<file path="src/rtl/intr_ctrl_pkg.sv">
// Constants shared by the interrupt controller and the trap unit: register offsets,
// machine interrupt cause codes, mip bit positions and the request FSM encoding.
package intr_ctrl_pkg;

  localparam logic [4:0] OFF_MSIP        = 5'h00;
  localparam logic [4:0] OFF_MTIMECMP_LO = 5'h04;
  localparam logic [4:0] OFF_MTIMECMP_HI = 5'h08;
  localparam logic [4:0] OFF_MTIME_LO    = 5'h0C;
  localparam logic [4:0] OFF_MTIME_HI    = 5'h10;
  localparam logic [4:0] OFF_EXT_PENDING = 5'h14;
  localparam logic [4:0] OFF_EXT_ENABLE  = 5'h18;
  localparam logic [4:0] OFF_CLAIM       = 5'h1C;

  localparam logic [4:0] CAUSE_MSI = 5'd3;
  localparam logic [4:0] CAUSE_MTI = 5'd7;
  localparam logic [4:0] CAUSE_MEI = 5'd11;

  localparam int MIP_MSIP_BIT = 3;
  localparam int MIP_MTIP_BIT = 7;
  localparam int MIP_MEIP_BIT = 11;

  typedef enum logic [1:0] {
    ST_IDLE = 2'd0,
    ST_REQ  = 2'd1,
    ST_WAIT = 2'd2
  } irq_state_e;

  // Fixed machine-level priority: external > software > timer.
  function automatic logic [4:0] pick_cause(input logic msi, input logic mti, input logic mei);
    if (mei)      return CAUSE_MEI;
    else if (msi) return CAUSE_MSI;
    else if (mti) return CAUSE_MTI;
    else          return 5'd0;
  endfunction

endpackage

</file>
<file path="src/rtl/intr_gateway.sv">
// Edge-triggered external interrupt gateway: per-source pending / in-service state
// and the lowest-index claim encoder.
module intr_gateway
  import intr_ctrl_pkg::*;
#(
  parameter int NSRC = 8
) (
  input  logic            clock,
  input  logic            reset,
  input  logic [NSRC-1:0] src_irq,
  input  logic [NSRC-1:0] enable,
  input  logic            claim_rd,
  input  logic            complete_wr,
  input  logic [31:0]     complete_id,
  output logic [NSRC-1:0] pending,
  output logic [NSRC-1:0] in_service,
  output logic [4:0]      claim_id,
  output logic            claimable
);

  logic [NSRC-1:0] src_q;
  logic [NSRC-1:0] edge_det;
  logic [NSRC-1:0] cand;
  logic [NSRC-1:0] claim_mask;
  logic [NSRC-1:0] take_mask;
  logic [NSRC-1:0] complete_mask;

  assign edge_det  = src_irq & ~src_q;
  // Sources already in service are invisible to claim and to MEIP.
  assign cand      = pending & enable & ~in_service;
  assign claimable = |cand;
  assign take_mask = claim_rd ? claim_mask : '0;

  always_comb begin
    claim_id   = '0;
    claim_mask = '0;
    for (int i = NSRC - 1; i >= 0; i--) begin
      if (cand[i]) begin
        claim_id      = 5'(i + 1);
        claim_mask    = '0;
        claim_mask[i] = 1'b1;
      end
    end
  end

  // Ids of 0 or above NSRC match no source; completing an idle source is a no-op.
  always_comb begin
    complete_mask = '0;
    for (int i = 0; i < NSRC; i++) begin
      complete_mask[i] = complete_wr && (complete_id == 32'(i + 1));
    end
  end

  always_ff @(posedge clock or negedge reset) begin
    if (!reset) begin
      src_q      <= '0;
      pending    <= '0;
      in_service <= '0;
    end else begin
      src_q      <= src_irq;
      pending    <= (pending & ~take_mask) | edge_det;
      in_service <= (in_service & ~complete_mask) | take_mask;
    end
  end

endmodule

</file>
<file path="src/rtl/intr_ctrl.sv">
// Machine interrupt controller: CLINT-style timer, software interrupt bit,
// external gateway registers and the held interrupt request to the trap unit.
module intr_ctrl
  import intr_ctrl_pkg::*;
#(
  parameter int XLEN     = 32,
  parameter int NSRC     = 8,
  parameter int TICK_DIV = 1
) (
  input  logic            clock,
  input  logic            reset,
  input  logic            bus_sel,
  input  logic            bus_we,
  input  logic [4:0]      bus_addr,
  input  logic [31:0]     bus_wdata,
  output logic [31:0]     bus_rdata,
  input  logic [NSRC-1:0] src_irq,
  input  logic            mstatus_mie,
  input  logic [XLEN-1:0] mie,
  output logic [XLEN-1:0] mip,
  output logic            irq_req,
  output logic [XLEN-1:0] irq_cause,
  input  logic            irq_ack,
  output irq_state_e      dbg_state
);

  logic [63:0]     mtime;
  logic [63:0]     mtimecmp;
  logic [31:0]     presc;
  logic            tick;
  logic            msip;
  logic            mtip_q;
  logic            meip_q;
  logic [NSRC-1:0] ext_enable;
  logic [NSRC-1:0] ext_pending;
  logic [NSRC-1:0] ext_in_service;
  logic [4:0]      claim_id;
  logic            claimable;
  logic [4:0]      word_off;
  logic            wr_en;
  logic            rd_en;
  logic [31:0]     rdata_mux;
  logic            addr_lsb_unused;
  logic [XLEN-1:0] act_bits;
  logic            any_active;
  logic            still_active;
  logic [XLEN-1:0] new_cause;
  irq_state_e      state;

  assign word_off        = {bus_addr[4:2], 2'b00};
  assign addr_lsb_unused = ^bus_addr[1:0];
  assign wr_en           = bus_sel & bus_we;
  assign rd_en           = bus_sel & ~bus_we;
  assign tick            = (presc == 32'(TICK_DIV - 1));
  assign dbg_state       = state;

  intr_gateway #(.NSRC(NSRC)) u_gateway (
    .clock       (clock),
    .reset       (reset),
    .src_irq     (src_irq),
    .enable      (ext_enable),
    .claim_rd    (rd_en && (word_off == OFF_CLAIM)),
    .complete_wr (wr_en && (word_off == OFF_CLAIM)),
    .complete_id (bus_wdata),
    .pending     (ext_pending),
    .in_service  (ext_in_service),
    .claim_id    (claim_id),
    .claimable   (claimable)
  );

  always_ff @(posedge clock or negedge reset) begin
    if (!reset) begin
      presc      <= '0;
      mtime      <= '0;
      mtimecmp   <= '1;
      msip       <= 1'b0;
      ext_enable <= '0;
      mtip_q     <= 1'b0;
      meip_q     <= 1'b0;
    end else begin
      presc  <= tick ? '0 : presc + 32'd1;
      mtip_q <= (mtime >= mtimecmp);
      meip_q <= claimable;
      // A bus write to mtime swallows a coincident increment.
      if (wr_en && word_off == OFF_MTIME_LO)      mtime[31:0]  <= bus_wdata;
      else if (wr_en && word_off == OFF_MTIME_HI) mtime[63:32] <= bus_wdata;
      else if (tick)                              mtime        <= mtime + 64'd1;
      if (wr_en) begin
        case (word_off)
          OFF_MSIP:        msip            <= bus_wdata[0];
          OFF_MTIMECMP_LO: mtimecmp[31:0]  <= bus_wdata;
          OFF_MTIMECMP_HI: mtimecmp[63:32] <= bus_wdata;
          OFF_EXT_ENABLE:  ext_enable      <= bus_wdata[NSRC-1:0];
          default: ;
        endcase
      end
    end
  end

  always_comb begin
    rdata_mux = '0;
    case (word_off)
      OFF_MSIP:        rdata_mux[0]        = msip;
      OFF_MTIMECMP_LO: rdata_mux           = mtimecmp[31:0];
      OFF_MTIMECMP_HI: rdata_mux           = mtimecmp[63:32];
      OFF_MTIME_LO:    rdata_mux           = mtime[31:0];
      OFF_MTIME_HI:    rdata_mux           = mtime[63:32];
      OFF_EXT_PENDING: rdata_mux[NSRC-1:0] = ext_pending;
      OFF_EXT_ENABLE:  rdata_mux[NSRC-1:0] = ext_enable;
      OFF_CLAIM:       rdata_mux[4:0]      = claim_id;
      default: ;
    endcase
  end

  assign bus_rdata = bus_sel ? rdata_mux : '0;

  always_comb begin
    mip               = '0;
    mip[MIP_MSIP_BIT] = msip;
    mip[MIP_MTIP_BIT] = mtip_q;
    mip[MIP_MEIP_BIT] = meip_q;
  end

  // Cause codes equal their mip bit positions, so the held cause indexes act_bits.
  assign act_bits     = mip & mie & {XLEN{mstatus_mie}};
  assign any_active   = |act_bits;
  assign still_active = act_bits[irq_cause[4:0]];

  always_comb begin
    new_cause         = '0;
    new_cause[XLEN-1] = 1'b1;
    new_cause[4:0]    = pick_cause(act_bits[MIP_MSIP_BIT], act_bits[MIP_MTIP_BIT],
                                   act_bits[MIP_MEIP_BIT]);
  end

  // Handshake: irq_req rises with irq_cause stable and holds until a one-cycle
  // irq_ack (or the interrupt deactivates); acks outside REQ are ignored.
  // WAIT re-evaluates like IDLE, so irq_req is low for exactly one cycle after an ack.
  always_ff @(posedge clock or negedge reset) begin
    if (!reset) begin
      state     <= ST_IDLE;
      irq_req   <= 1'b0;
      irq_cause <= '0;
    end else begin
      case (state)
        ST_IDLE, ST_WAIT: begin
          if (any_active) begin
            state     <= ST_REQ;
            irq_req   <= 1'b1;
            irq_cause <= new_cause;
          end else begin
            state <= ST_IDLE;
          end
        end
        ST_REQ: begin
          if (irq_ack) begin
            state   <= ST_WAIT;
            irq_req <= 1'b0;
          end else if (!still_active) begin
            state   <= ST_IDLE;
            irq_req <= 1'b0;
          end
        end
        default: begin
          state   <= ST_IDLE;
          irq_req <= 1'b0;
        end
      endcase
    end
  end

endmodule

</file>
<file path="config.mk">
export PLATFORM = asap7
export DESIGN_NAME = intr_ctrl
export DESIGN_NICKNAME = d
export VERILOG_FILES = /design/src/rtl/intr_ctrl_pkg.sv /design/src/rtl/intr_gateway.sv /design/src/rtl/intr_ctrl.sv
export SDC_FILE = /design/constraint.sdc
export NUM_CORES = 1
export LEC_CHECK = 0
export BUFFER_PORTS_ARGS = -buffer_cell BUFx4_ASAP7_75t_R
export CORE_MARGIN = 1.5
export CORE_UTILIZATION = 60
export CORNER = BC
export CTS_CLUSTER_DIAMETER = 5
export DETAILED_ROUTE_END_ITERATION = 16
export GPL_TIMING_DRIVEN = 0
export PLACE_DENSITY = 0.87
export SYNTH_ARGS = -nofsm -noshare
export SYNTH_HDL_FRONTEND = slang
export SYNTH_SLANG_ARGS = --single-unit
</file>
<file path="constraint.sdc">
# times in ps, capacitances in fF
create_clock -name clock -period 350 [get_ports clock]
set_input_delay 70 -clock clock [delete_from_list [all_inputs] [get_ports clock]]
set_output_delay 70 -clock clock [all_outputs]
set_load 0.5 [all_outputs]
</file>
<file path="asap7_excerpts/config.mk">
# Excerpt of asap7/config.mk
# A value set with ?= is a default, which the design's own settings replace.
export DONT_USE_CELLS          = *x1p*_ASAP7* *xp*_ASAP7*
export DONT_USE_CELLS          += SDF* ICG*
export PLACE_DENSITY ?= 0.60
export MIN_ROUTING_LAYER       ?= M2
export MIN_CLK_ROUTING_LAYER   ?= M4
export MAX_ROUTING_LAYER       ?= M7
</file>
<file path="asap7_excerpts/tech.lef">
# Excerpt of asap7/lef/asap7_tech_1x_201209.lef
LAYER M2
  TYPE ROUTING ;
  DIRECTION HORIZONTAL ;
  WIDTH 0.018 ;
  PITCH 0.045 0.036 ;
END M2
LAYER M3
  TYPE ROUTING ;
  DIRECTION VERTICAL ;
  PITCH 0.036 ;
  WIDTH 0.018 ;
END M3
LAYER M4
  TYPE ROUTING ;
  DIRECTION HORIZONTAL ;
  PITCH 0.048 ;
  WIDTH 0.024 ;
END M4
LAYER M5
  TYPE ROUTING ;
  DIRECTION VERTICAL ;
  PITCH 0.048 ;
  WIDTH 0.024 ;
END M5
LAYER M6
  TYPE ROUTING ;
  DIRECTION HORIZONTAL ;
  PITCH 0.064 ;
  WIDTH 0.032 ;
END M6
LAYER M7
  TYPE ROUTING ;
  DIRECTION VERTICAL ;
  PITCH 0.064 ;
  WIDTH 0.032 ;
  TYPE ROUTING ;
  DIRECTION VERTICAL ;
END M7
# Excerpt of asap7/lef/asap7sc7p5t_28_R_1x_220121a.lef
SITE asap7sc7p5t
  CLASS CORE ;
  SIZE 0.054 BY 0.270 ;
END asap7sc7p5t
</file>
<file path="asap7_excerpts/setRC.tcl">
# Excerpt of asap7/setRC.tcl
# Resistance in kohm and capacitance in fF, per um of wire. Final timing uses extracted values instead.
set_layer_rc -layer M2 -resistance 4.62311E-02 -capacitance 1.84542E-01
set_layer_rc -layer M3 -resistance 3.63251E-02 -capacitance 1.53955E-01
set_layer_rc -layer M4 -resistance 2.03083E-02 -capacitance 1.89434E-01
set_layer_rc -layer M5 -resistance 1.93005E-02 -capacitance 1.71593E-01
set_layer_rc -layer M6 -resistance 1.18619E-02 -capacitance 1.76146E-01
set_layer_rc -layer M7 -resistance 1.25311E-02 -capacitance 1.47030E-01
set_wire_rc -signal -resistance 3.23151E-02 -capacitance 1.73323E-01
set_wire_rc -clock -resistance 5.13971E-02 -capacitance 1.44549E-01
</file>
<file path="asap7_excerpts/cells.lib">
/* An excerpt, not the whole library; the values are those that the flow read. It holds, for a
   selection of cell families, the type with the most total area after synthesis of run 1. It also
   covers part of the worst setup path after synthesis of run 1. Delay tables are given for some
   arcs of that path. Further tables are examples, with their first few index points only. All files
   have the units and conditions of the first. Everything else is left out. */
/* asap7/lib/NLDM/asap7sc7p5t_AO_RVT_FF_nldm_211120.lib.gz */
library (asap7sc7p5t_AO_RVT_FF_nldm_211120) {
  delay_model : table_lookup;
  capacitive_load_unit (1,ff);
  leakage_power_unit : "1pW";
  time_unit : "1ps";
  voltage_unit : "1V";
  nom_temperature : 0;
  nom_voltage : 0.77;
  operating_conditions (PVT_0P77V_0C) {
    process : 1;
    temperature : 0;
    voltage : 0.77;
  }
  power_lut_template (power_template_7x7_x1) {
    variable_1 : input_transition_time;
    variable_2 : total_output_net_capacitance;
  }
  cell (AO21x1_ASAP7_75t_R) {
    area : 0.08748;
    leakage_power () {
      value : 82.0151;
    }
    pin (Y) {
      direction : output;
      function : "(A1 * A2) + (B)";
      internal_power () {
        related_pin : "B";
        when : "(!A1 * !A2)";
        rise_power (power_template_7x7_x1) {
          index_1 ("5, 10");
          index_2 ("0.72, 1.44, 2.88");
          values ( \
            "0.124563, 0.130423, 0.135505", \
            "0.118582, 0.123404, 0.128664" \
          );
        }
      }
    }
    pin (A1) {
      direction : input;
      capacitance : 0.620008;
    }
    pin (A2) {
      direction : input;
      capacitance : 0.634173;
    }
    pin (B) {
      direction : input;
      capacitance : 0.634463;
    }
  }
}
/* asap7/lib/NLDM/asap7sc7p5t_INVBUF_RVT_FF_nldm_220122.lib.gz */
library (asap7sc7p5t_INVBUF_RVT_FF_nldm_211120) {
  cell (BUFx2_ASAP7_75t_R) {
    area : 0.0729;
    leakage_power () {
      value : 86.9786;
    }
    pin (Y) {
      direction : output;
      function : "A";
    }
    pin (A) {
      direction : input;
      capacitance : 0.577042;
    }
  }
}
/* asap7/lib/NLDM/asap7sc7p5t_OA_RVT_FF_nldm_211120.lib.gz */
library (asap7sc7p5t_OA_RVT_FF_nldm_211120) {
  cell (OAI22x1_ASAP7_75t_R) {
    area : 0.1458;
    leakage_power () {
      value : 120.078;
    }
    pin (Y) {
      direction : output;
      function : "(!A1 * !A2) + (!B1 * !B2)";
    }
    pin (A1) {
      direction : input;
      capacitance : 1.19764;
    }
    pin (A2) {
      direction : input;
      capacitance : 1.33519;
    }
    pin (B1) {
      direction : input;
      capacitance : 1.10439;
    }
    pin (B2) {
      direction : input;
      capacitance : 1.24926;
    }
  }
}
/* asap7/lib/NLDM/asap7sc7p5t_SIMPLE_RVT_FF_nldm_211120.lib.gz */
library (asap7sc7p5t_SIMPLE_RVT_FF_nldm_250407) {
  lu_table_template (delay_template_7x7) {
    variable_1 : input_net_transition;
    variable_2 : total_output_net_capacitance;
  }
  cell (NOR2x1_ASAP7_75t_R) {
    area : 0.08748;
    cell_leakage_power : 45.8729;
    leakage_power () {
      value : 45.8729;
    }
    pin (Y) {
      direction : output;
      function : "(!A * !B)";
    }
    pin (A) {
      direction : input;
      capacitance : 1.08944;
    }
    pin (B) {
      direction : input;
      capacitance : 1.10419;
    }
  }
  cell (OR4x2_ASAP7_75t_R) {
    area : 0.11664;
    pin (Y) {
      direction : output;
      function : "(A) + (B) + (C) + (D)";
      timing () {
        related_pin : "C";
        timing_sense : positive_unate;
        timing_type : combinational;
        cell_fall (delay_template_7x7) {
          index_1 ("5, 10, 20, 40, 80, 160, 320");
          index_2 ("1.44, 2.88, 5.76, 11.52, 23.04, 46.08, 92.16");
          values ( \
            "31.1404, 34.4198, 39.6615, 48.251, 63.0678, 90.5529, 144.235", \
            "32.0426, 35.3186, 40.5636, 49.1541, 63.989, 91.433, 145.147", \
            "33.772, 37.0467, 42.2917, 50.8846, 65.7045, 93.1941, 146.891", \
            "37.1491, 40.4303, 45.6838, 54.2735, 69.1358, 96.5985, 150.297", \
            "42.4906, 45.891, 51.3268, 60.1022, 75.159, 102.717, 156.422", \
            "51.7701, 55.3121, 60.8943, 69.8834, 85.1029, 112.961, 166.775", \
            "67.8466, 71.6508, 77.6112, 86.9934, 102.537, 130.508, 184.479" \
          );
        }
      }
    }
    pin (A) {
      direction : input;
      capacitance : 0.656953;
    }
    pin (B) {
      direction : input;
      capacitance : 0.61397;
    }
    pin (C) {
      direction : input;
      capacitance : 0.611683;
    }
    pin (D) {
      direction : input;
      capacitance : 0.629715;
    }
  }
  cell (XOR2x2_ASAP7_75t_R) {
    area : 0.16038;
    pin (Y) {
      direction : output;
      function : "(A * !B) + (!A * B)";
      timing () {
        related_pin : "B";
        timing_sense : non_unate;
        timing_type : combinational;
        cell_rise (delay_template_7x7) {
          index_1 ("5, 10, 20, 40, 80, 160, 320");
          index_2 ("1.44, 2.88, 5.76, 11.52, 23.04, 46.08, 92.16");
          values ( \
            "23.7563, 26.3745, 30.8549, 38.8895, 54.2573, 84.6917, 145.422", \
            "25.3921, 28.0178, 32.4869, 40.5247, 55.8974, 86.3347, 147.082", \
            "28.3523, 30.9757, 35.4471, 43.4804, 58.8523, 89.293, 150.045", \
            "32.7811, 35.3928, 39.8584, 47.8967, 63.2699, 93.7107, 154.458", \
            "39.2371, 41.8523, 46.3264, 54.3679, 69.7531, 100.177, 160.907", \
            "48.7828, 51.403, 55.8866, 63.9474, 79.327, 109.777, 170.522", \
            "63.5591, 66.2051, 70.6985, 78.7952, 94.2042, 124.651, 185.44" \
          );
        }
      }
    }
    pin (A) {
      direction : input;
      capacitance : 0.995826;
    }
    pin (B) {
      direction : input;
      capacitance : 1.08174;
    }
  }
}
/* asap7/lib/NLDM/asap7sc7p5t_SEQ_RVT_FF_nldm_220123.lib */
library (asap7sc7p5t_SEQ_RVT_FF_nldm_220123) {
  lu_table_template (delay_template_7x7) {
    variable_1 : input_net_transition;
    variable_2 : total_output_net_capacitance;
  }
  power_lut_template (passive_power_template_7x1) {
    variable_1 : input_transition_time;
  }
  cell (DFFASRHQNx1_ASAP7_75t_R) {
    area : 0.37908;
    leakage_power () {
      value : 190.671;
    }
    pin (QN) {
      direction : output;
      function : "IQN";
      timing () {
        related_pin : "CLK";
        timing_sense : non_unate;
        timing_type : rising_edge;
        cell_fall (delay_template_7x7) {
          index_1 ("5, 10, 20, 40, 80, 160, 320");
          index_2 ("0.72, 1.44, 2.88, 5.76, 11.52, 23.04, 46.08");
          values ( \
            "36.5224, 40.4407, 46.7566, 56.3899, 71.9257, 99.6584, 153.253", \
            "38.0546, 41.9779, 48.2945, 57.9249, 73.4601, 101.169, 154.744", \
            "40.8568, 44.7739, 51.0991, 60.73, 76.2625, 103.966, 157.508", \
            "45.0069, 48.9207, 55.2367, 64.8754, 80.4174, 108.155, 161.747", \
            "50.5199, 54.4289, 60.7485, 70.3828, 85.9414, 113.695, 167.257", \
            "57.7569, 61.6462, 67.9493, 77.5765, 93.1119, 120.851, 174.49", \
            "66.8251, 70.6945, 76.9778, 86.5942, 102.135, 129.85, 183.41" \
          );
        }
      }
    }
    pin (CLK) {
      direction : input;
      capacitance : 0.503152;
      internal_power () {
        when : "(!D * !RESETN * !SETN * !QN)";
        rise_power (passive_power_template_7x1) {
          index_1 ("5, 10");
          values ( \
            "0.3345, 0.32966" \
          );
        }
      }
    }
    pin (D) {
      direction : input;
      capacitance : 0.623429;
    }
    pin (RESETN) {
      direction : input;
      capacitance : 0.802909;
    }
    pin (SETN) {
      direction : input;
      capacitance : 1.16446;
    }
    ff (IQN,IQNN) {
      clear : "!SETN";
      clocked_on : "CLK";
      next_state : "!D";
      preset : "!RESETN";
    }
  }
}
</file>
; ---- Word-level counts from Yosys, hierarchy flattened
; Cells that the tools add are included.
[totals]
regBits = 204
input_bits = 83
output_inout_bits = 99
elab_cells = 124
[op_classes]
add_sub_neg = 2
n_lt_le_gt_ge = 2
n_eq_ne = 20
muxes = 40
n_bitwise = 17
reduce_logical = 28
[ops]
columns = operator, count
row1 = two-way mux 32 bit, 5
row2 = "equality test 32 x 3 -> 1 bit, second input constant", 4
row3 = case mux 24 bit (4 select lines), 1
row4 = two-way mux 8 bit, 9
row5 = "adder 64 x 1 -> 64 bit, second input constant", 1
row6 = "equality test 32 x 2 -> 1 bit, second input constant", 2
row7 = >= comparator 64 bit, 1
row8 = two-way mux 64 bit, 1
row9 = bitwise AND 8 bit, 5
row10 = two-way mux 5 bit, 7
row11 = "adder 32 x 1 -> 32 bit, second input constant", 1
row12 = bitwise AND 12 x 32 -> 32 bit, 1
row13 = bitwise AND 32 bit, 1
row14 = "equality test 32 x 1 -> 1 bit, second input constant", 1
row15 = "equality test 32 x 4 -> 1 bit, second input constant", 1
row16 = zero test 32 bit, 1
row17 = NOT 8 bit, 4
row18 = OR reduction 32 bit, 1
row19 = case mux 4 bit (7 select lines), 1
row20 = case mux 3 bit (6 select lines), 1
row21 = bitwise OR 8 bit, 2
row22 = AND reduction 2 bit, 8
row23 = "equality test 3 bit, second input constant", 4
row24 = logical AND 1 bit, 12
row25 = other kinds (22), 34

; ---- Longest topological paths before layout
; Gate-level depths: netlist of run 1.
[logic_depth]
ltp_word = 14
ltp_mapped = 11
ltp_nobuf = 7

; ---- Cells and area by module
; Synthesis of run 1 repeated with hierarchy kept, for this count alone.
[hier_totals]
hier_cells = 1438
hier_area_um2 = 196.495
[by_module_without_submodules]
columns = mod, n_inst, cells_per_inst, area_each_um2, seq_area_each_um2
row1 = intr_ctrl, 1, 1310, 178.255, 67.476
row2 = intr_gateway, 1, 128, 18.240, 9.098

; ---- Least setup slack after synthesis of run 1
; Ideal clock, no wire load.
[synth_timing]
path_kind = register to register
from = reg presc[0]
to = reg presc[31]
setup_time_ps = 14.7
arrival_time_ps = 316.9
required_time_ps = 335.3
path_slack_ps = 18.4
path_stages_with_launch = 8
n_path_buf = 0
synth_period_minus_slack_ps = 331.6
path_cell_list = DFFASRHQNx1 -> OR5x1 -> OR5x1 -> OR4x2 -> OR4x2 -> OR5x1 -> OR4x2 -> XOR2x2
[synth_between]
elab_chain_cells = 2
elab_cells_between_ends = 3
classes_between = add/sub: 1 / mux: 1 / reduce/logical: 1
[synth_rtl]
columns = item, line_no
row1 = "start, declared", intr_ctrl.sv:29  ; logic [31:0] presc;
row2 = "start signal, assigned", intr_ctrl.sv:81  ; presc <= tick ? '0 : presc + 32'd1;
row3 = adder 32 x 1 -> 32 bit / zero test 32 bit (equally long branches), "intr_ctrl.sv:81, intr_ctrl.sv:54"
row4 = two-way mux 32 bit (*), intr_ctrl.sv:81
; Every way passes the cells marked *; elsewhere a longest branch is shown, timed or not.
; A chain may end at the register's enable or synchronous reset.

; ---- Worst setup path in the final report of run 1
[layout_timing]
from = in bus_addr[2]
to = out bus_rdata[29]
[layout_between]
elab_chain_cells = 3
elab_cells_between_ends = 6
classes_between = eq/ne: 4 / mux: 2
[layout_rtl]
columns = item, line_no
row1 = "start, declared", intr_ctrl.sv:14  ; input logic [4:0] bus_addr,
row2 = equality test 3 bit (tied with other cells), intr_ctrl.sv:102  ; case (word_off)
row3 = case mux 24 bit (4 select lines) (*), intr_ctrl.sv:102
row4 = two-way mux 32 bit (*), intr_ctrl.sv:115  ; assign bus_rdata = bus_sel ? rdata_mux : '0;
row5 = "end, declared", intr_ctrl.sv:16  ; output logic [31:0] bus_rdata,
; Marked as above.

; ---- Use of the excerpt's cells after synthesis of run 1
[synth_cells_by_type]
columns = cell, count, total_area_um2
row1 = DFFASRHQNx1, 202, 76.574
row2 = AO21x1, 138, 12.072
row3 = BUFx2, 152, 11.081
row4 = OAI22x1, 67, 9.769
row5 = NOR2x1, 93, 8.136
row6 = XOR2x2, 29, 4.651
row7 = OR4x2, 3, 0.350
row8 = other types (37), 744, 74.329
row9 = all cells, 1428, 196.961

; ---- Cell delays on the worst setup path before layout of run 1
; Ideal clock, no wire load.
[synth_launch]
path_kind = register to register
launch_clock_arrival_ps = 0.0
[synth_arcs]
columns = cell, pins, edges, in_slew_ps, load_cap_fF, cell_delay_ps
row1 = DFFASRHQNx1, CLK to QN, rise to fall, 0.0, 5.15, 52.8
row2 = OR5x1, D to Y, fall to fall, 37.6, 3.32, 45.7
row3 = OR5x1, D to Y, fall to fall, 24.9, 2.26, 40.4
row4 = OR4x2, C to Y, fall to fall, 19.7, 3.96, 39.0
row5 = OR4x2, C to Y, fall to fall, 18.8, 3.36, 37.7
row6 = OR5x1, E to Y, fall to fall, 17.4, 3.43, 43.4
row7 = OR4x2, D to Y, fall to fall, 25.4, 1.08, 33.8
row8 = XOR2x2, B to Y, fall to rise, 11.2, 0.62, 24.3
[synth_path_end]
arrival_time_ps = 316.9
required_time_ps = 335.3
path_slack_ps = 18.4

==> impl_metrics.toml, run 1 <==
[floorplan]
core_area_sq_um = 322
initial_utilization = 0.611
placementRows = 66
die-width_um = 21.1
dieArea_sq_um = 446
die_h_um = 21.1
ios = 182

[route]
vias = 16197
wl_per_cell_um = 2.68
drt_pre_antenna_iters = 6
drt_wl_total_um = 5290
vias_per_cell = 8.21
drcViolationCount = 0
drtIter0Drc = 467
antenna_left = 0

[clock_tree]
clockBufferDepth = 3
clock_sinks = 202
clk_pin_slew_ps = 11
cts_tree = "built"
clock_latency_ps = 70
cts_root_buf = "BUFx4"
cts_buffers = 35
htree_num_levels = 2

[setup_path]
worst-path-stages = 9
crit_chain = "BUFx2 -> NAND2x1 -> OR2x2 -> BUFx2 -> BUFx2 -> BUFx3 -> OAI22x1 -> OA21x2 -> BUFx4"
crit_path_frequent_cell = "BUFx2"
arrival_ps = 276
reg2reg_depth = 7
critPathMaxFanout = 10
critPathBufInv = 5
cp-start-kind = "primary input"
cpMaxStageDelayCell = "BUFx2"
end_kind = "primary output"
crit_required_ps = 280
critPathKind = "primary input to primary output"
slowest_delay_ps = 37
critPathTopFamily = "buffers and inverters"

[cells_and_area]
syn_to_final_growth_pct = 17.6
multiInputGateArea_sq_um = 103
layout_common_cells = "DFFASRHQNx1, TIEHIx1, BUFx2"
antenna-diode-count = 0
stdcell_area_sq_um = 232
fin_nets = 1900
fillCellCount = 1586
final_util = 0.719
ff_latch_area_sq_um = 76.6
drive_gt1_frac = 0.332

[timing]
grt_setup_unrepaired = "no"
finalCritPeriodShare = 0.990
worst-slew-pin-transition_ps = 191
hold_viol_final = 0
fmax_mhz = 2890
fin_tns_setup_ps = 0
setup_viol_count_final = 0
slew_viol_final = 0
finClkSkew_ps = 5.64
slew_headroom = 0.402
fin_crit_ps = 346

[outcome]
outcome = "finished clean"

[yosys]
synth_flop_cell = "DFFASRHQNx1"
synth_area_per_cell_sq_um = 0.138
ys_seq_area_frac = 0.389
synthCells = 1428
synth-adder-area-share = 0.00200
synth_cell_types = 44
ys_ff_latch = 202
yosys_warnings = 1
synth_comb_area_leader = "compound AO/OA/AOI/OAI gates"
yosys.area_share.simple = 0.199
synth_compound_area_frac = 0.259
syn_area_sq_um = 197
ys_async_sr_fraction = 1.00
synth-xor-area-share = 0.0635

[place]
gp_congestion = 0.647
io_buffers = 89
place_hpwl_um = 3920
place_area_sq_um = 222

[global_routing]
grt_pass1_wl_um = 7940
gr-usage-all-layers = 0.137
grt_pass1_vias = 14229
overflow = 0
grt_max_degree = 79

[pwr]
powerDensity_nw_per_um2 = 14900
leakage_nw = 124
vdd_drop_max_uv = 3820

[hold_path]
worstHoldPathType = "primary input to flip-flop"
hold_depth = 1

[flow_run]
cap_violations = 0
## power by group
group | switching [mW] | total (mW) | internal (mW)
Sequential | 0.248 | 1.21 | 0.962
Combinational | 0.546 | 1.24 | 0.690
Clock | 0.366 | 1.01 | 0.648
## metrics by stage
step           setup WS, ps  hold slack, ps  std cells  power [mW]
2_1_floorplan          18.4            36.0       1684        2.19
3_3_place_gp          -7.08            37.2       1905        2.41
3_5_place_dp          -7.66            37.8       1907        2.43
4_1_cts               0.800           0.887       1968        3.43
5_1_grt                1.39           0.332       1973        3.54
6_report               3.65            4.39       1973        3.46
## logic make-up after synthesis
group                      Yosys count
AOI/OAI and AO/OA                  437
and+or+nand+nor                    419
buffers and inverters              287
DFF                                202
xor gates and xnor gates            78
adders and majority gates            3
other                                2
## layout make-up
cell class	count	area share
multi-input combinational	937	0.446
sequential	202	0.331
tie	258	0.0487
buffer	153	0.0485
timing repair buffer	97	0.0441
clock buffer	54	0.0378
inverter	133	0.0251
tap	132	0.0166
clock inverter	7	0.00252
## timing repair
action	4_1_cts	5_1_grt
pin swaps	0	2
setup buffers	0	3
endpoints found under the setup margin	20	23
hold buffers	0	3
endpoints found under the hold margin	0	3
gates resized for setup	2	4
## sequential cells by signal, indices dropped and copies added, names as in the netlist, 2 cells and up
register	count
ext_enable	8
u_gateway.pending	8
u_gateway.src_q	8
irq_cause	4
mtimecmp	64
dbg_state	2
presc	32
mtime	64
u_gateway.in_service	8
## worst reg2reg max path: cells and delay by family (launching register included)
kind             cells  stage delay, ps
XOR/XNOR             1              25
AND/OR/NAND/NOR      6             249
flip-flops           1              54
## cells in the mapped netlist, types with 19 or more instances
library cell / count / share of area
AND2x2: 43 / 0.019
AND3x1: 40 / 0.018
AND4x1: 21 / 0.011
AO21x1: 138 / 0.061
AO22x1: 28 / 0.019
BUFx2: 152 / 0.056
DFFASRHQNx1: 202 / 0.39
INVx1: 133 / 0.030
NAND2x1: 29 / 0.013
NOR2x1: 93 / 0.041
OA211x2: 19 / 0.011
OA21x2: 74 / 0.038
OAI21x1: 33 / 0.020
OAI22x1: 67 / 0.050
OR2x2: 32 / 0.014
OR3x1: 75 / 0.033
OR4x1: 37 / 0.019
OR5x1: 24 / 0.014
XNOR2x2: 49 / 0.040
XOR2x2: 29 / 0.024
## path summary, 6_finish.rpt
kind,from,end,slack [ps]
setup / recovery,bus_addr[2],bus_rdata[29],4
hold / removal,src_irq[0],u_gateway.src_q[0],4
setup reg to reg,presc[0],presc[31],9
hold reg to reg,irq_cause[31],irq_cause[31],38
max in group asynchronous,reset,mtimecmp[17],189
min in group asynchronous,reset,irq_cause[1],6
## layer usage
metal / vias to the layer above / routed length (um) / GRT usage
M7: - / 0 / 0
M1: 5553 / - / -
M2: 8551 / 1470 / 0.293
M4: 263 / 951 / 0.0537
M3: 1817 / 2640 / 0.289
M5: 11 / 210 / 0.0329
M6: 2 / 8 / 0
Note: power is estimated with default switching activity, not from simulation.
==> run 2, diff against run 1 <==
ABC_AREA = 1   (was unset)
==> run 2 against run 1 <==
Compared with the run above:
- clock-buffer cell count down 5
- critical path type unchanged
- sequential cell count did not move
- largest cell class unchanged
- global-route usage up 0.70 points
- power increased by 3.6%
- sequential share of layout area fell by 3.1 points
- hold slack improved by 7.3 ps
- via count increased by 11%
- utilization shrank 1.1 points
- combinational power grew 17%
- critical endpoint unchanged
- clock skew is 0.44 ps higher
- setup slack worse by 0.62 ps
==> impl_metrics.toml, run 2 <==
[clock_tree]
clk_pin_slew_ps = 10
cts_resized = 0
clock_sinks = 202
htree_num_levels = 2
cts_buffers = 38
clockBufferDepth = 3
cts_tree = "built"
cts_setup_buffers = 0
cts_root_buf = "BUFx4"
clock_latency_ps = 75

[global_routing]
grt_pass1_vias = 16249
grt_max_degree = 75
grt_pass1_wl_um = 8820
gr-usage-all-layers = 0.144
overflow = 0

[yosys]
synth_cell_types = 41
synth.most_common_cell = "INVx1"
synthCells = 1741
synth_area_per_cell_sq_um = 0.127
yosys-top-cells-area = "DFFASRHQNx1, NOR2x1, NAND2x1"
netlist_top_cells_count = "INVx1, DFFASRHQNx1, NOR2x1, NAND2x1, AO21x1"
synth_top_cell_area_share = 0.348
synth_flop_cell = "DFFASRHQNx1"
ys_seq_area_frac = 0.348
ys_ff_latch = 202
syn_area_sq_um = 220
ys_async_sr_fraction = 1.00
synth_top_area_cell = "DFFASRHQNx1"
yosys_warnings = 1

[flow_run]
cap_violations = 0

[timing]
grt_setup_unrepaired = "no"
finalCritPeriodShare = 0.991
slew_headroom = 0.547
hold_slack_ps = 11.7
setup_viol_count_final = 0
fin_tns_setup_ps = 0
hold_viol_final = 0
fin_crit_ps = 347
slew_viol_final = 0
worst-slew-pin-transition_ps = 145
finClkSkew_ps = 6.09
fmax_mhz = 2880

[route]
m4WireLength_um = 957
drt-m2-wl_um = 1730
drt_pre_antenna_iters = 6
vias = 17898
drtIter0Drc = 462
vias_per_cell = 7.76
drt_wl_total_um = 5950
wl_per_cell_um = 2.58
antenna_left = 0
drcViolationCount = 0
wl_m3_um = 2970

[floorplan]
die-width_um = 22.2
dieArea_sq_um = 491
die_h_um = 22.2
placementRows = 70
core_area_sq_um = 361
initial_utilization = 0.610
ios = 182

[setup_path]
end_kind = "primary output"
cp-start-kind = "primary input"
reg2reg_depth = 10
reg2reg_setup_slack_ps = 69
critPathMaxFanout = 10
crit_required_ps = 280
arrival_ps = 277
critPathKind = "primary input to primary output"

[hold_path]
worstHoldPathType = "primary input to flip-flop"
hold_depth = 2

[pwr]
vdd_drop_max_uv = 4280
powerDensity_nw_per_um2 = 14000
leakage_nw = 138

[cells_and_area]
final_util = 0.708
reg.largest.list = "mtime x64, mtimecmp x64, presc x32"
layout_commonest_cell = "INVx1"
fin_nets = 2221
layout_common_cells = "INVx1, DFFASRHQNx1, TIEHIx1"
ff_latch_area_sq_um = 76.6
drive_gt1_frac = 0.238
syn_to_final_growth_pct = 16.1
antenna-diode-count = 0
fillCellCount = 1835
multiInputGateArea_sq_um = 122

[place]
place_hpwl_um = 4610
io_buffers = 90
gp_congestion = 0.645

[outcome]
outcome = "finished clean"
run 2: worst paths after layout:
check	start	endpoint
setup reg to reg	mtime[3]	mtime[44]
hold / removal	src_irq[6]	u_gateway.src_q[6]
setup / recovery	bus_addr[3]	bus_rdata[29]
hold reg to reg	irq_cause[31]	irq_cause[31]
min in group asynchronous	reset	mtime[26]
max in group asynchronous	reset	mtimecmp[6]
run 2: cells by family (layout without fill, tap and decap cells):
family,after synthesis,after routing,synth area share
other,2,258,0.000397
xor gates and xnor gates,74,74,0.0539
buffers and inverters,398,566,0.0991
adders and majority gates,21,21,0.0125
DFF,202,202,0.348
AOI/OAI and AO/OA,430,430,0.214
and+or+nand+nor,614,614,0.273
run 2: metal layers:
layer,track usage,up-vias,share of wire
M7,0,-,0
M4,0.0374,275,0.16
M1,-,6266,-
M3,0.304,1796,0.50
M2,0.313,9557,0.29
M6,0,0,0.0013
M5,0.0484,4,0.049
run 2: cell type report:
type | instances | area share
clock inverters | 18 | 0.00593
multi-input cells | 1139 | 0.476
repair buffers | 101 | 0.0420
clock buffers | 49 | 0.0313
tie cells | 258 | 0.0441
inverters | 261 | 0.0451
plain buffers | 137 | 0.0402
well taps | 140 | 0.0160
flip-flops and latches | 202 | 0.299
run 2: timing repair:
item,CTS,global route
endpoints found under the hold margin,8,0
setup endpoints to repair,0,0
hold buffers,8,0
run 2: worst max-delay path, stage by stage:
cell	delay (ps)
BUFx4	19
NOR2x1	22
NAND2x1	29
INVx1	32
BUFx2	34
AO32x1	28
OA21x2	18
BUFx4	18
run 2: power by group:
group | total [mW] | internal, mW | leakage [nW] | switching, mW
clock network | 1.03 | 0.612 | 8.01 | 0.416
logic | 1.45 | 0.659 | 107 | 0.792
registers | 1.10 | 0.914 | 22.8 | 0.190
run 2: stage by stage:
step	cell area [sq um]	power [mW]	instances	worst slack (ps)
floorplan	231	2.29	1997	75.8
global placement	245	2.51	2227	9.98
detailed placement	246	2.54	2230	9.34
CTS	256	3.56	2305	8.32
global route	256	3.67	2305	1.55
finish	256	3.58	2305	3.03
==> run 3, diff against run 2 <==
BUFFER_PORTS_ARGS = unset   (was -buffer_cell BUFx4_ASAP7_75t_R)
CORE_UTILIZATION = 65   (was 60)
DONT_BUFFER_PORTS = 1   (was unset)
PLACE_DENSITY = 0.86   (was 0.87)
==> run 3 against run 2 <==
Compared with the run above:
- global-route usage grew 1.1 points
- clock-buffer cell count grew 9
- register-to-register slack lost 2 ps
- combinational power shrank 4%
- fmax grew 12%
- wire length grew 0.79%
- die area shrank 6.7%
- cell area shrank 2.4%
- clock power grew 11%
- non-clock buffer count shrank 54
==> impl_metrics.toml, run 3 (synthesis results as in run 2) <==
[floorplan]
die-width_um = 21.4
placementRows = 67
initial_utilization = 0.663
core_area_sq_um = 332
die_h_um = 21.4
dieArea_sq_um = 458
ios = 182

[hold_path]
hold_depth = 2
worstHoldPathType = "primary input to flip-flop"

[setup_path]
crit_chain = "BUFx2 -> NAND2x1 -> INVx1 -> BUFx2 -> AO32x1 -> OA21x2"
reg2reg_setup_slack_ps = 67
arrival_ps = 239
critPathKind = "primary input to primary output"
reg2reg_to = "mtime[46]"
crit_required_ps = 280
cpMaxStageDelayCell = "INVx1"
crit_end = "bus_rdata[30]"
startpoint = "bus_addr[4]"
end_kind = "primary output"
critPathMaxFanout = 10
crit_path_frequent_cell = "BUFx2"
critPathBufInv = 3
cp-start-kind = "primary input"
slowest_delay_ps = 34
worst-path-stages = 6
critPathTopFamily = "buffers and inverters"
rr_startpoint = "mtime[1]"
reg2reg_depth = 10

[pwr]
p_seq_frac = 0.304
internal_power_mw = 2.26
leakage_nw = 132
p_comb_frac = 0.382
switchingPower_mw = 1.38
vdd_drop_max_uv = 3960
p_clk_frac = 0.314
powerDensity_nw_per_um2 = 14600
sw_frac_of_total = 0.380

[timing]
hold_slack_ps = 1.90
worst-slew-pin-transition_ps = 250
slew_viol_final = 0
finalCritPeriodShare = 0.884
setup_viol_count_final = 0
fin_ws_ps = 40.7
finClkSkew_ps = 8.60
grt_setup_unrepaired = "no"
hold_viol_final = 0
slew_headroom = 0.220
fin_crit_ps = 309
fmax_mhz = 3230
fin_tns_setup_ps = 0

[outcome]
outcome = "finished clean"

[clock_tree]
cts_root_buf = "BUFx4"
htree_num_levels = 2
cts_buffers = 39
clk_pin_slew_ps = 9
clock_latency_ps = 76
cts_tree = "built"
clockBufferDepth = 3
clock_sinks = 202

[cells_and_area]
reg.largest.list = "mtime x64, mtimecmp x64, presc x32"
antenna-diode-count = 0
fin_nets = 2168
layout_commonest_cell = "INVx1"
syn_to_final_growth_pct = 13.4
fillCellCount = 1670
final_util = 0.752
ff_latch_area_sq_um = 76.6
drive_gt1_frac = 0.220
multiInputGateArea_sq_um = 122
layout_common_cells = "INVx1, DFFASRHQNx1, TIEHIx1"

[global_routing]
gr-usage-all-layers = 0.155
grt_max_degree = 88
grt_pass1_vias = 15889
grt_pass1_wl_um = 8890
overflow = 0

[route]
vias_per_cell = 7.89
drcViolationCount = 0
drt_wl_total_um = 6000
drtIter0Drc = 472
vias = 17751
drt_pre_antenna_iters = 4
antenna_left = 0
wl_per_cell_um = 2.67

[place]
post-place-ws_ps = 48.2
io_buffers = 0
gp_congestion = 0.650
place_hpwl_um = 4420

[flow_run]
cap_violations = 0
-- run 3: repair_timing --
item | 4_1_cts | 5_1_grt
hold buffers | 45 | 2
hold endpoints to repair | 129 | 2
setup buffers | 0 | 0
-- run 3: layout make-up --
cell class,count,share of cell area
sequential,202,0.307
buffer,137,0.0412
tap,134,0.0156
inverter,261,0.0462
clock inverter,13,0.00450
tie,258,0.0452
timing repair buffer,47,0.0145
multi-input combinational,1139,0.488
clock buffer,58,0.0384
-- run 3: how the worst min path moves through the flow --
| stage | from | endpoint | slack (ps) |
|---|---|---|---|
| 3_5_place_dp | irq_cause[31] | irq_cause[31] | 38 |
| 2_1_floorplan | irq_cause[31] | irq_cause[31] | 36 |
| 5_1_grt | bus_wdata[16] | mtime[48] | 0.4 |
| 3_3_place_gp | irq_cause[31] | irq_cause[31] | 37 |
| 4_1_cts | bus_wdata[13] | mtime[45] | 0.08 |
| 6_report | bus_wdata[31] | mtime[63] | 2 |
-- run 3: metrics by stage --
| stage | cells | total power [mW] | area (sq um) |
|---|---|---|---|
| global route | 2249 | 3.72 | 250 |
| detailed placement | 2131 | 2.44 | 235 |
| finish | 2249 | 3.64 | 250 |
| floorplan | 1997 | 2.29 | 231 |
| CTS | 2247 | 3.61 | 250 |
| global placement | 2131 | 2.42 | 235 |
-- run 3: power groups by stage --
| stage | Clock, mW | Combinational [mW] | Sequential, mW |
|---|---|---|---|
| after floorplan | 0 | 1.20 | 1.09 |
| after global placement | 0 | 1.31 | 1.11 |
| after detailed placement | 0 | 1.33 | 1.11 |
| after CTS | 1.13 | 1.37 | 1.10 |
| after global routing | 1.17 | 1.44 | 1.11 |
| final | 1.14 | 1.39 | 1.11 |
-- run 3: per-layer routing --
layer | routed length [um] | track usage | vias to the layer above
M7 | 0 | 0.000370 | -
M2 | 1640 | 0.333 | 9321
M6 | 4 | 0 | 2
M1 | - | - | 6163
M3 | 2880 | 0.311 | 1927
M4 | 1170 | 0.0685 | 328
M5 | 310 | 0.0477 | 10
